File: src/rtl/fp_cmp_pkg.sv
// Shared encodings for the FloPoCo comparator: exception classes, predicate codes
// and the class-ordering helper used by the compare pipeline.
package fp_cmp_pkg;

    typedef enum logic [1:0] {
        EXC_ZERO   = 2'b00,
        EXC_NORMAL = 2'b01,
        EXC_INF    = 2'b10,
        EXC_NAN    = 2'b11
    } exc_t;

    localparam logic [2:0] OP_GE = 3'd0;
    localparam logic [2:0] OP_GT = 3'd1;
    localparam logic [2:0] OP_LE = 3'd2;
    localparam logic [2:0] OP_LT = 3'd3;
    localparam logic [2:0] OP_EQ = 3'd4;
    localparam logic [2:0] OP_NE = 3'd5;

    // Coarse rank: -inf < -normal < zero < +normal < +inf (NaN handled separately).
    function automatic logic [2:0] class_rank(input exc_t exc, input logic sign);
        logic [2:0] rank;
        case (exc)
            EXC_ZERO:   rank = 3'd2;
            EXC_NORMAL: rank = sign ? 3'd1 : 3'd3;
            EXC_INF:    rank = sign ? 3'd0 : 3'd4;
            default:    rank = 3'd2;
        endcase
        return rank;
    endfunction

endpackage

File: src/rtl/fp_compare_pipe_classify.sv
// Operand field decoder: splits a FloPoCo word into exception class, sign and
// the {exponent, fraction} magnitude used for same-class ordering.
module fp_classify
    import fp_cmp_pkg::*;
#(
    parameter int WE = 11,
    parameter int WF = 14
) (
    input  logic [WE+WF+2:0] x,
    output exc_t             exc,
    output logic             sign,
    output logic [WE+WF-1:0] mag
);

    always_comb begin
        exc  = exc_t'(x[WE+WF+2:WE+WF+1]);
        sign = x[WE+WF];
        mag  = x[WE+WF-1:0];
    end

endmodule

File: src/rtl/fp_compare_pipe.sv
// Two-stage FloPoCo floating-point predicate unit with valid/ready handshaking.
// Optional macro FPCMP_UNORD_FLAG_EN adds the out_unord NaN indicator output.
module fp_compare_pipe
    import fp_cmp_pkg::*;
#(
    parameter int WE = 11,
    parameter int WF = 14
) (
    input  logic             clk,
    input  logic             rst,
    input  logic             in_valid,
    output logic             in_ready,
    input  logic [WE+WF+2:0] in_a,
    input  logic [WE+WF+2:0] in_b,
    input  logic [2:0]       op,
    output logic             out_valid,
    input  logic             out_ready,
`ifdef FPCMP_UNORD_FLAG_EN
    output logic             out_result,
    output logic             out_unord
`else
    output logic             out_result
`endif
);

    exc_t             exc_a, exc_b;
    logic             sign_a, sign_b;
    logic [WE+WF-1:0] mag_a, mag_b;

    fp_classify #(.WE(WE), .WF(WF)) u_class_a (
        .x    (in_a),
        .exc  (exc_a),
        .sign (sign_a),
        .mag  (mag_a)
    );

    fp_classify #(.WE(WE), .WF(WF)) u_class_b (
        .x    (in_b),
        .exc  (exc_b),
        .sign (sign_b),
        .mag  (mag_b)
    );

    // Stage 1: classification and magnitude compares
    logic       s1_valid;
    exc_t       s1_exc_a, s1_exc_b;
    logic       s1_sign_a, s1_sign_b;
    logic       s1_mag_gt, s1_mag_eq;
    logic [2:0] s1_op;

    // Stage 2: predicate outcome
    logic       s2_valid;
    logic       s2_result;
    logic       s2_unord;

    logic       s1_advance;
    logic       s1_load;

    always_comb begin
        s1_advance = s1_valid && (!s2_valid || out_ready);
        in_ready   = !s1_valid || s1_advance;
        s1_load    = in_valid && in_ready;
    end

    always_ff @(posedge clk or posedge rst) begin
        if (rst) begin
            s1_valid  <= 1'b0;
            s1_exc_a  <= EXC_ZERO;
            s1_exc_b  <= EXC_ZERO;
            s1_sign_a <= 1'b0;
            s1_sign_b <= 1'b0;
            s1_mag_gt <= 1'b0;
            s1_mag_eq <= 1'b0;
            s1_op     <= '0;
        end else begin
            if (s1_load) begin
                s1_valid  <= 1'b1;
                s1_exc_a  <= exc_a;
                s1_exc_b  <= exc_b;
                s1_sign_a <= sign_a;
                s1_sign_b <= sign_b;
                s1_mag_gt <= (mag_a > mag_b);
                s1_mag_eq <= (mag_a == mag_b);
                s1_op     <= op;
            end else if (s1_advance) begin
                s1_valid <= 1'b0;
            end
        end
    end

    logic [2:0] rank_a, rank_b;
    logic       unord;
    logic       a_lt, a_eq;
    logic       pred;
    logic       result;

    always_comb begin
        rank_a = class_rank(s1_exc_a, s1_sign_a);
        rank_b = class_rank(s1_exc_b, s1_sign_b);
        unord  = (s1_exc_a == EXC_NAN) || (s1_exc_b == EXC_NAN);

        // Equal rank only needs magnitudes when both are normals of the same sign;
        // for negatives the larger magnitude is the smaller value.
        a_eq = 1'b0;
        a_lt = 1'b0;
        if (rank_a < rank_b) begin
            a_lt = 1'b1;
        end else if (rank_a == rank_b) begin
            if (rank_a == 3'd3) begin
                a_eq = s1_mag_eq;
                a_lt = !s1_mag_gt && !s1_mag_eq;
            end else if (rank_a == 3'd1) begin
                a_eq = s1_mag_eq;
                a_lt = s1_mag_gt;
            end else begin
                a_eq = 1'b1;
            end
        end

        case (s1_op)
            OP_GE:   pred = !a_lt;
            OP_GT:   pred = !a_lt && !a_eq;
            OP_LE:   pred = a_lt || a_eq;
            OP_LT:   pred = a_lt;
            OP_EQ:   pred = a_eq;
            OP_NE:   pred = !a_eq;
            default: pred = 1'b0;
        endcase

        result = unord ? (s1_op == OP_NE) : pred;
    end

    always_ff @(posedge clk or posedge rst) begin
        if (rst) begin
            s2_valid  <= 1'b0;
            s2_result <= 1'b0;
            s2_unord  <= 1'b0;
        end else begin
            if (s1_advance) begin
                s2_valid  <= 1'b1;
                s2_result <= result;
                s2_unord  <= unord;
            end else if (out_ready) begin
                s2_valid <= 1'b0;
            end
        end
    end

    always_comb begin
        out_valid  = s2_valid;
        out_result = s2_result;
    end

`ifdef FPCMP_UNORD_FLAG_EN
    always_comb out_unord = s2_unord;
`else
    logic unused_unord;
    always_comb unused_unord = s2_unord;
`endif

endmodule

File: config.mk
export PLATFORM = ihp-sg13g2
export DESIGN_NAME = fp_compare_pipe
export DESIGN_NICKNAME = d
export VERILOG_FILES = /design/src/rtl/fp_cmp_pkg.sv /design/src/rtl/fp_compare_pipe_classify.sv /design/src/rtl/fp_compare_pipe.sv
export SDC_FILE = /design/constraint.sdc
export NUM_CORES = 1
export LEC_CHECK = 0
export BUFFER_PORTS_ARGS = -buffer_cell sg13g2_buf_2
export CAP_MARGIN = 30
export CORE_MARGIN = 22
export CORE_UTILIZATION = 50
export CTS_CLUSTER_DIAMETER = 50
export CTS_CLUSTER_SIZE = 7
export DETAILED_ROUTE_END_ITERATION = 16
export PLACE_DENSITY = 0.79
export SYNTH_ARGS = -nofsm -noshare
export SYNTH_HDL_FRONTEND = slang
export SYNTH_HIERARCHICAL = 1
export SYNTH_SLANG_ARGS = --single-unit
File: constraint.sdc
create_clock -name clk -period 1.8 [get_ports clk]
set_clock_uncertainty 0.2 [all_clocks]
set_input_delay 0.54 -clock clk [delete_from_list [all_inputs] [get_ports clk]]
set_output_delay 0.54 -clock clk [all_outputs]
set_load 0.01 [all_outputs]
==> metrics.yaml, run 1 <==
yosys:
  ys_ff_latch: 14
  synth_top_cell_area_share_pct: 23.9
  synthDistinctLibCells: 25
  syn_avg_cell_area_um2: 11.7
  ys.flop_type: "dfrbpq_1"
  synth_cells: 245
  syn_area_um2: 2870
  netlist_top_cells_area: "dfrbpq_1, buf_1, nand2b_1"
  yosysTopAreaCell: "dfrbpq_1"
  synth_fp_nets: 308
  yosysSeqAreaShare_pct: 23.9
  ys_warn_count: 5
sta:
  final_hold_viol_count: 0
  setup-tns-final_ps: 0
  worstMarginPinSlew_ps: 226
  period_needed_ps: 1600
  fmax_ghz: 0.623
  slew_violations: 0
  fin_crit_sh_pct: 89.1
  drv_fanout: 0
  relSlewSlack_pct: 91.0
  setup-violations-final: 0
  grt_setup_unrepaired: "false"
critical_path:
  slowest_delay_ps: 140
  cp_top_family: "buffers and inverters"
  cp.buffers_inverters: 2
  crit_path_cell_trace: "buf_2, nand3b_1, buf_2"
  path_depth: 3
  cpMostUsedCell: "buf_2"
  worstPathMaxFanout: 3
  reg2reg_to: "out_result"
  slowest_stage: "nand3b_1"
  arrival_ps: 860
  worstSetupStartpoint: "out_ready"
  r2r_slack_ps: 320
  start_kind: "primary input"
  endpoint: "in_ready"
  critPathKind: "in2out"
  r2r-start: "s1_exc_b[0]"
  end_kind: "primary output"
  critPathRequiredTime_ps: 1060
  reg2regPathDepth: 7
clocking:
  clock-sinks: 14
  clock-root-buffer: "buf_4"
  htree_levels: 1
  cts_tree: "built"
  ctsHoldBuffers: 0
  cts-resized-gates: 0
  clock_latency_ps: 180
  clk_pin_slew_ps: 50
  cts_buffers: 3
  post-cts-setup-buffer-count: 0
  clockBufferDepth: 2
layout:
  diodes: 0
  regArea_um2: 686
  area_delta_synth_final_pct: 8.86
  reg_top3: "s1_op x3, s1_exc_a x2, s1_exc_b x2"
  fin_util_pct: 57.7
  drive_above_1_share_pct: 28.5
  regMostFlops: "s1_op"
  final_cells: 260
  fillers: 325
  fin_area_um2: 3120
  nets: 325
  largest_reg_flops: 3
  multi_input_area_um2: 1690
pwr:
  total_power_uw: 906
  p_per_area_nw_per_um2: 290
  cellLeakagePower_uw: 0.157
  peakVddDrop_uv: 2240
drt:
  drtIter0Drc: 73
  vias: 1415
  drc: 0
  wl_um: 5610
  viasPerCell: 5.44
  wl_per_cell_um: 21.6
  drtAntennaViolNets: 0
  first_pass_iters: 4
flow_run:
  maxCapViolations: 0
global_route:
  grt_pass1_vias: 1506
  grt_pass1_wl_um: 8650
  antenna_found_initial: 0
  grt_max_degree: 9
  grt_overflow: 0
  grt_use_total_pct: 5.39
floorplanning:
  io_pins: 66
  fp.dieH_um: 120
  num_rows: 19
  taps: 0
  initial_utilization_pct: 53.0
  fp.coreArea_um2: 5410
  die_area_um2: 14300
  die_w_um: 120
placed_design:
  post-dp-hpwl_um: 4900
  dp.cells: 257
  place_congestion: 0.539
  io_buffers: 65
  post_dp_cell_area_um2: 3080
outcome:
  status: "completed"
hold_path:
  hold_path.class: "reg2reg"
where the power goes:
part / internal [µW] / switching [µW]
clock network: 61.5 / 62.4
registers: 469 / 31.4
logic: 156 / 125
Yosys cell counts (all sizes together) (8+ instances only):
master,number
buf,57
mux2,10
nand2b,28
xor2,10
nand2,10
nand3,8
o21ai,19
a21oi,8
inv,15
nor2,8
dfrbpq,14
nor2b,17
cells by family after synthesis:
logic type | Yosys count | share of synthesized area (%)
AND/OR/NAND/NOR | 95 | 31.0
buffers and inverters | 72 | 17.3
AO/OA/AOI/OAI | 37 | 12.9
XOR/XNOR | 17 | 8.61
flip-flops | 14 | 23.9
multiplexers | 10 | 6.33
per-layer routing:
metal	part of all wire, %	routed length, µm	track usage (%)	vias to the layer above
Metal5	0	0	0	-
Metal4	2.2	122	0.201	0
Metal3	36	2030	7.33	22
Metal2	62	3460	15.1	588
Metal1	-	-	-	805
worst reg2reg max path, delay by kind of cell, from the launching register on:
family | cells | stage delay, ps
AOI/OAI and AO/OA | 3 | 380
DFF | 1 | 260
muxes | 1 | 140
and+or+nand+nor | 3 | 390
per-stage QoR:
step           hold WS (ps)  setup slack (ps)
2_1_floorplan          72.7              89.0
3_3_place_gp           90.4              58.2
3_5_place_dp           93.2              23.7
4_1_cts                 107               191
5_1_grt                 130               131
6_report                107               196
worst min path at each step:
stage / startpoint / to / slack (ps) / cells after the start
after global routing: out_result / out_result / 130 / 1
after global placement: s1_mag_eq / s1_mag_eq / 90 / 2
after detailed placement: s1_mag_eq / s1_mag_eq / 90 / 2
after floorplan: s1_mag_eq / s1_mag_eq / 70 / 2
final: s1_mag_eq / s1_mag_eq / 110 / 2
after CTS: s1_mag_eq / s1_mag_eq / 110 / 2
layout make-up:
type | instances | area share [%]
multi-input combinational | 159 | 54.0
sequential | 14 | 22.0
inverter | 15 | 2.62
timing repair buffer | 69 | 20.0
clock buffer | 3 | 1.40
cells in the final DEF, fill, tap and decap left out, drive strengths merged, types with 10 or more instances in the layout:
cell type	netlist	layout
buf	57	72
dfrbpq	14	14
inv	15	15
mux2	10	10
nand2	10	10
nand2b	28	28
nor2b	17	17
o21ai	19	19
xor2	10	10
(Power assumes the default switching activity.)
==> inputs of run 2 (changes only) <==
--- a/config.mk
+++ b/config.mk
@@ -8,12 +8,11 @@
 export BUFFER_PORTS_ARGS = -buffer_cell sg13g2_buf_2
 export CAP_MARGIN = 30
 export CORE_MARGIN = 22
-export CORE_UTILIZATION = 50
+export CORE_UTILIZATION = 45
 export CTS_CLUSTER_DIAMETER = 50
 export CTS_CLUSTER_SIZE = 7
 export DETAILED_ROUTE_END_ITERATION = 16
-export PLACE_DENSITY = 0.79
+export PLACE_DENSITY = 0.77
 export SYNTH_ARGS = -nofsm -noshare
 export SYNTH_HDL_FRONTEND = slang
-export SYNTH_HIERARCHICAL = 1
 export SYNTH_SLANG_ARGS = --single-unit
==> constraint.sdc (replaced) <==
create_clock -name clk -period 1.29 [get_ports clk]
set_clock_uncertainty 0.2 [all_clocks]
set_input_delay 0.387 -clock clk [delete_from_list [all_inputs] [get_ports clk]]
set_output_delay 0.387 -clock clk [all_outputs]
set_load 0.01 [all_outputs]
==> metrics.yaml, run 2 <==
yosys:
  synth_top_cell_area_share_pct: 27.9  # +4.0 points
  syn_avg_cell_area_um2: 13.0  # +11%
  synthMuxAreaShare_pct: 7.38  # +1.0 points
  synth_common_cells: "nand2b_1, o21ai_1, nor2b_1, inv_1, dfrbpq_1"
  synth-compound-area-share_pct: 15.0  # +2.1 points
  yosysTopAreaCell: "dfrbpq_1"
  yosysMostFrequentCell: "nand2b_1"
  synthDistinctLibCells: 25  # unchanged
  ys_warn_count: 1  # -4
  synth_fp_nets: 252  # -18%
  yosysSeqAreaShare_pct: 27.9  # +4.0 points
  synth_cells: 189  # -23%
  syn_area_um2: 2460  # -14%
  synthXorXnorAreaFrac_pct: 10.0  # +1.4 points
  netlist_top_cells_area: "dfrbpq_1, nand2b_1, mux2_1"
  synth_comb_area_leader: "simple AND/OR/NAND/NOR gates"
  ys.flop_type: "dfrbpq_1"
  yosys.area_share.simple_pct: 36.1  # +5.1 points
  ys_ff_latch: 14  # unchanged
sta:
  relSlewSlack_pct: 91.9  # +0.91 points
  final_hold_viol_count: 0  # unchanged
  drv_fanout: 0  # unchanged
  setup-tns-final_ps: -252  # -252 ps
  slew_violations: 0  # unchanged
  worstMarginPinSlew_ps: 203  # -22.9 ps
  period_needed_ps: 1380
  grt_setup_unrepaired: "true"
  setup-violations-final: 3  # +3
  fmax_ghz: 0.723
  fin_crit_sh_pct: 107
  setup_ws_ps: -93.2  # -289 ps
clocking:
  clock-root-buffer: "buf_4"
  clk_pin_slew_ps: 50  # about the same
  cts_tree: "built"
  cts_buffers: 3  # unchanged
  htree_levels: 1  # unchanged
  clockBufferDepth: 2  # unchanged
  clock_latency_ps: 170  # about the same
  clock-sinks: 14  # unchanged
  ctsHoldBuffers: 0  # unchanged
hold_path:
  hold_path.class: "reg2reg"
  min_path_cells: 1  # -1
drt:
  viasPerCell: 5.16  # -5.1%
  drtIter0Drc: 128  # +75%
  first_pass_iters: 4  # unchanged
  wl_per_cell_um: 20.6  # -4.7%
  wl_um: 6760  # +21%
  drc: 0  # unchanged
  vias: 1699  # +20%
  drtAntennaViolNets: 0  # unchanged
floorplanning:
  taps: 0  # unchanged
  initial_utilization_pct: 46.6  # -6.3 points
  die_w_um: 118  # -1.5%
  num_rows: 19  # unchanged
  die_area_um2: 13900  # -3.0%
  fp.coreArea_um2: 5270  # -2.5%
  io_pins: 66  # unchanged
  fp.dieH_um: 118  # -1.5%
global_route:
  grt_max_degree: 9  # unchanged
  grt_use_total_pct: 6.52  # +1.1 points
  busiest_layer: "Metal2"
  antenna_found_initial: 0  # unchanged
  use_metal2_pct: 17.0  # +2.0 points
  metal4_usage_pct: 0.552  # +0.35 points
  grt_overflow: 0  # unchanged
  grt_pass1_wl_um: 10200  # +18%
  gr-usage-metal3_pct: 9.52  # +2.2 points
  grt_pass1_vias: 1733  # +15%
pwr:
  p_per_area_nw_per_um2: 362  # +25%
  peakVddDrop_uv: 1320  # -41%
  cellLeakagePower_uw: 0.116  # -26%
critical_path:
  reg2regPathDepth: 8  # +1
  end_kind: "flop"
  critPathKind: "in2reg"
  arrival_ps: 1230  # +370 ps
  start_kind: "primary input"
  critPathRequiredTime_ps: 1140  # +80 ps
  worstPathMaxFanout: 3  # unchanged
layout:
  drive_above_1_share_pct: 26.4  # -2.0 points
  final_common_cell: "buf_1"
  area_delta_synth_final_pct: 56.6
  largest_reg_flops: 3  # unchanged
  layout_common_cells: "buf_1, buf_2, nand2b_1, o21ai_1, nor2b_1"
  regMostFlops: "s1_op"
  nets: 393  # +21%
  fillers: 272  # -16%
  reg_top3: "s1_op x3, s1_exc_a x2, s1_exc_b x2"
  diodes: 0  # unchanged
outcome:
  violations: "setup timing"
  status: "complete, but fails checks"
placed_design:
  io_buffers: 65  # unchanged
  place_ws_ps: -265  # -289 ps
  place_congestion: 0.580  # +7.6%
  post-dp-hpwl_um: 5440  # +11%
flow_run:
  maxCapViolations: 0  # unchanged
[run 2: cell type report]
cell class | count | area [µm²] | area share, %
multi-input cells | 159 | 1730 | 45.0
repair buffers | 137 | 1300 | 33.6
flip-flops and latches | 14 | 691 | 17.9
inverters | 15 | 81.6 | 2.12
clock buffers | 4 | 50.8 | 1.32
[run 2: stage by stage]
stage	instances	power (µW)	hold slack [ps]	instance area, µm²	utilization [%]
after floorplan	189	957	72.5	2500	-
after global placement	318	1170	80.3	3620	68.6
after detailed placement	318	1190	91.8	3620	68.6
after CTS	327	1390	108	3790	71.9
after global routing	329	1480	114	3850	73.1
final	329	1400	104	3850	73.1
[run 2: critical path, cell delays in order]
cell	delay (ps)
buf_2	60
nand2b_1	80
nand3_1	140
nor4_2	140
nand3_1	100
buf_4	100
nor4_2	80
nor4_1	70
o21ai_1	80
[run 2: per-layer routing]
metal	part of all wire, %	vias to the layer above	wire (µm)
Metal1	-	947	-
Metal2	56	697	3790
Metal3	39	55	2610
Metal4	5.4	0	365
Metal5	0	-	0
[run 2: final timing paths]
check / to / slack (ps) / from
setup / recovery: s1_mag_gt / -90 / in_a[18]
hold / removal: out_valid / 100 / s1_valid
min in group asynchronous: s1_exc_a[1] / 360 / rst
max in group asynchronous: s1_exc_a[0] / 420 / rst
hold reg to reg: out_valid / 100 / s1_valid
setup reg to reg: out_result / -90 / s1_exc_b[0]
[run 2: power by group]
group	switching, µW	total [µW]	internal (µW)
sequential	36.9	695	658
clock	86.4	181	94.5
combinational	219	520	301
total	342	1400	1050
[run 2: cells by family (layout without fill, tap and decap cells)]
logic type	count (synthesis)	count (layout)
multiplexers	10	10
AND/OR/NAND/NOR	95	95
XOR/XNOR	17	17
buffers and inverters	16	156
AO/OA/AOI/OAI	37	37
flip-flops	14	14
[run 2: repair_timing]
item | CTS | global route
gates resized for setup | 8 | 3
pin swaps | 5 | 5
endpoints found under the hold margin | 0 | 0
setup buffers | 6 | 2
setup endpoints to repair | 4 | 4
==> inputs of run 3 (changes only) <==
--- a/config.mk
+++ b/config.mk
@@ -5,14 +5,15 @@
 export SDC_FILE = /design/constraint.sdc
 export NUM_CORES = 1
 export LEC_CHECK = 0
+export ABC_CLOCK_PERIOD_IN_PS = 1500
 export BUFFER_PORTS_ARGS = -buffer_cell sg13g2_buf_2
 export CAP_MARGIN = 30
 export CORE_MARGIN = 22
-export CORE_UTILIZATION = 45
-export CTS_CLUSTER_DIAMETER = 50
+export CORE_UTILIZATION = 50
+export CTS_CLUSTER_DIAMETER = 150
 export CTS_CLUSTER_SIZE = 7
 export DETAILED_ROUTE_END_ITERATION = 16
-export PLACE_DENSITY = 0.77
+export PLACE_DENSITY = 0.82
 export SYNTH_ARGS = -nofsm -noshare
 export SYNTH_HDL_FRONTEND = slang
 export SYNTH_SLANG_ARGS = --single-unit
==> constraint.sdc (replaced) <==
create_clock -name clk -period 1.5 [get_ports clk]
set_clock_uncertainty 0.2 [all_clocks]
set_input_delay 0.45 -clock clk [delete_from_list [all_inputs] [get_ports clk]]
set_output_delay 0.45 -clock clk [all_outputs]
set_load 0.01 [all_outputs]
==> metrics.yaml, run 3 (synthesis gave the netlist of run 2 again) <==
flow_run:
  maxCapViolations: 0  # unchanged
pwr:
  p_sw_share_pct: 24.5  # -0.055 points
  total_power_uw: 1130  # -19%
  cellLeakagePower_uw: 0.0985  # -15%
  power_switching_uw: 277  # -19%
  peakVddDrop_uv: 2650  # +100%
  combPwrFrac_pct: 32.9  # -4.3 points
  pwr-share-seq_pct: 53.5  # +3.7 points
  clkPwrFrac_pct: 13.6  # +0.6 points
  p_int_uw: 854  # -19%
  p_per_area_nw_per_um2: 324  # -11%
critical_path:
  critPathRequiredTime_ps: 1370  # +230 ps
  reg2regPathDepth: 7  # -1
  r2r-start: "s1_exc_a[0]"
  slowest_delay_ps: 170  # +30 ps
  worstPathMaxFanout: 2  # -1
  crit_path_cell_trace: "buf_16, nand2b_1, nand3_1, nor4_2, nand3_1, buf_1, or2_2, nand2_2, o21ai_1"
  reg2reg_to: "out_result"
  cp_top_family: "simple AND/OR/NAND/NOR gates"
  end_kind: "flop"
  path_depth: 9  # unchanged
  cp.buffers_inverters: 2  # unchanged
  cpMostUsedCell: "nand3_1"
  slowest_stage: "nand3_1"
  start_kind: "primary input"
  critPathKind: "in2reg"
  r2r_slack_ps: 100  # +190 ps
  arrival_ps: 1350  # +120 ps
drt:
  drc: 0  # unchanged
  wl_metal4_um: 108  # -70%
  wl_per_cell_um: 20.8  # +1.2%
  wl_um: 6080  # -10%
  drtAntennaViolNets: 0  # unchanged
  dr_wl_metal3_um: 2360  # -9.6%
  drtIter0Drc: 86  # -33%
  viasPerCell: 5.22  # +1.0%
  route.layer.metal2.wl_um: 3610  # -4.7%
  vias: 1523  # -10%
  first_pass_iters: 4  # unchanged
clocking:
  clockBufferDepth: 2  # unchanged
  clock_latency_ps: 180  # about the same
  clk_pin_slew_ps: 50  # about the same
  cts_buffers: 3  # unchanged
  clock-root-buffer: "buf_4"
  clock-sinks: 14  # unchanged
  ctsHoldBuffers: 0  # unchanged
  htree_levels: 1  # unchanged
  cts_tree: "built"
floorplanning:
  die_area_um2: 13000  # -6.3%
  io_pins: 66  # unchanged
  num_rows: 18  # -1
  fp.dieH_um: 114  # -3.2%
  initial_utilization_pct: 52.0  # +5.3 points
  taps: 0  # unchanged
  fp.coreArea_um2: 4740  # -10%
  die_w_um: 114  # -3.2%
hold_path:
  hp-start: "s1_valid"
  hold_path.class: "reg2reg"
  min_to: "out_valid"
  min_path_cells: 1  # unchanged
layout:
  regMostFlops: "s1_op"
  layout_common_cells: "buf_2, buf_1, nand2b_1, o21ai_1, nor2b_1"
  reg_top3: "s1_op x3, s1_exc_a x2, s1_exc_b x2"
  drive_above_1_share_pct: 28.1  # +1.6 points
  regArea_um2: 693  # +0.26%
  largest_reg_flops: 3  # unchanged
  final_common_cell: "buf_2"
  area_delta_synth_final_pct: 41.8
  fillers: 254  # -6.6%
  diodes: 0  # unchanged
  multi_input_area_um2: 1710  # -1.4%
  nets: 357  # -9.2%
sta:
  final_hold_viol_count: 0  # unchanged
  drv_fanout: 0  # unchanged
  relSlewSlack_pct: 90.2  # -1.7 points
  setup-violations-final: 0  # -3
  fmax_ghz: 0.676
  period_needed_ps: 1480
  setup-tns-final_ps: 0  # +252 ps
  slew_violations: 0  # unchanged
  worstMarginPinSlew_ps: 245  # +42.3 ps
  fin_crit_sh_pct: 98.6
  grt_setup_unrepaired: "true"
placed_design:
  place_congestion: 0.556  # -4.2%
  post-dp-hpwl_um: 5130  # -5.7%
  io_buffers: 65  # unchanged
global_route:
  grt_pass1_vias: 1588  # -8.4%
  grt_overflow: 0  # unchanged
  grt_max_degree: 9  # unchanged
  grt_pass1_wl_um: 9150  # -11%
  grt_use_total_pct: 6.35  # -0.17 points
  antenna_found_initial: 0  # unchanged
outcome:
  status: "completed"
## run 3: cell type report
type / instances / share of cell area [%]
multi-input cells: 159 / 49.0
repair buffers: 101 / 27.5
inverters: 15 / 2.34
flip-flops and latches: 14 / 19.9
clock buffers: 3 / 1.25
## run 3: routing by layer
layer	up-vias	part of all wire, %	GRT usage, %
Metal2	628	59	17.4
Metal3	22	39	9.00
Metal4	0	1.8	0.153
Metal5	-	0	0
Metal1	873	-	-
## run 3: through the flow
step / instance area, µm² / setup WS, ps / std cells / utilization, % / hold slack [ps]
floorplan: 2460 / 1.07 / 189 / - / 72.7
global placement: 3320 / -137 / 288 / 70.0 / 80.1
detailed placement: 3320 / -164 / 288 / 70.0 / 84.8
CTS: 3360 / 31.8 / 291 / 71.0 / 98.3
global route: 3490 / -71.0 / 292 / 73.7 / 104
finish: 3490 / 20.8 / 292 / 73.7 / 96.2
## run 3: repair_timing
action	4_1_cts	5_1_grt
endpoints found under the setup margin	0	3
setup buffers	0	1
resized for setup	0	13
## run 3: how the worst max path moves through the flow
stage               slack, ps   endpoint      from
floorplan                   1  s1_mag_gt  in_a[18]
CTS                        30  s1_mag_gt  in_a[18]
global placement         -140  s1_mag_gt  in_b[18]
global route              -70  s1_mag_gt  in_a[18]
finish                     20  s1_mag_gt  in_a[18]
detailed placement       -160  s1_mag_gt  in_a[18]
## run 3: worst register-to-register path, delay by kind of cell (launching register included)
family	cells	stage delay [ps]
AO/OA/AOI/OAI	3	380
AND/OR/NAND/NOR	3	360
flip-flops	1	210
multiplexers	1	140
## run 3: power groups by stage
stage	clock (µW)	sequential, µW	combinational [µW]
3_5_place_dp	0	608	354
4_1_cts	157	602	357
6_report	154	605	372
5_1_grt	172	612	412
3_3_place_gp	0	606	345
2_1_floorplan	0	602	214
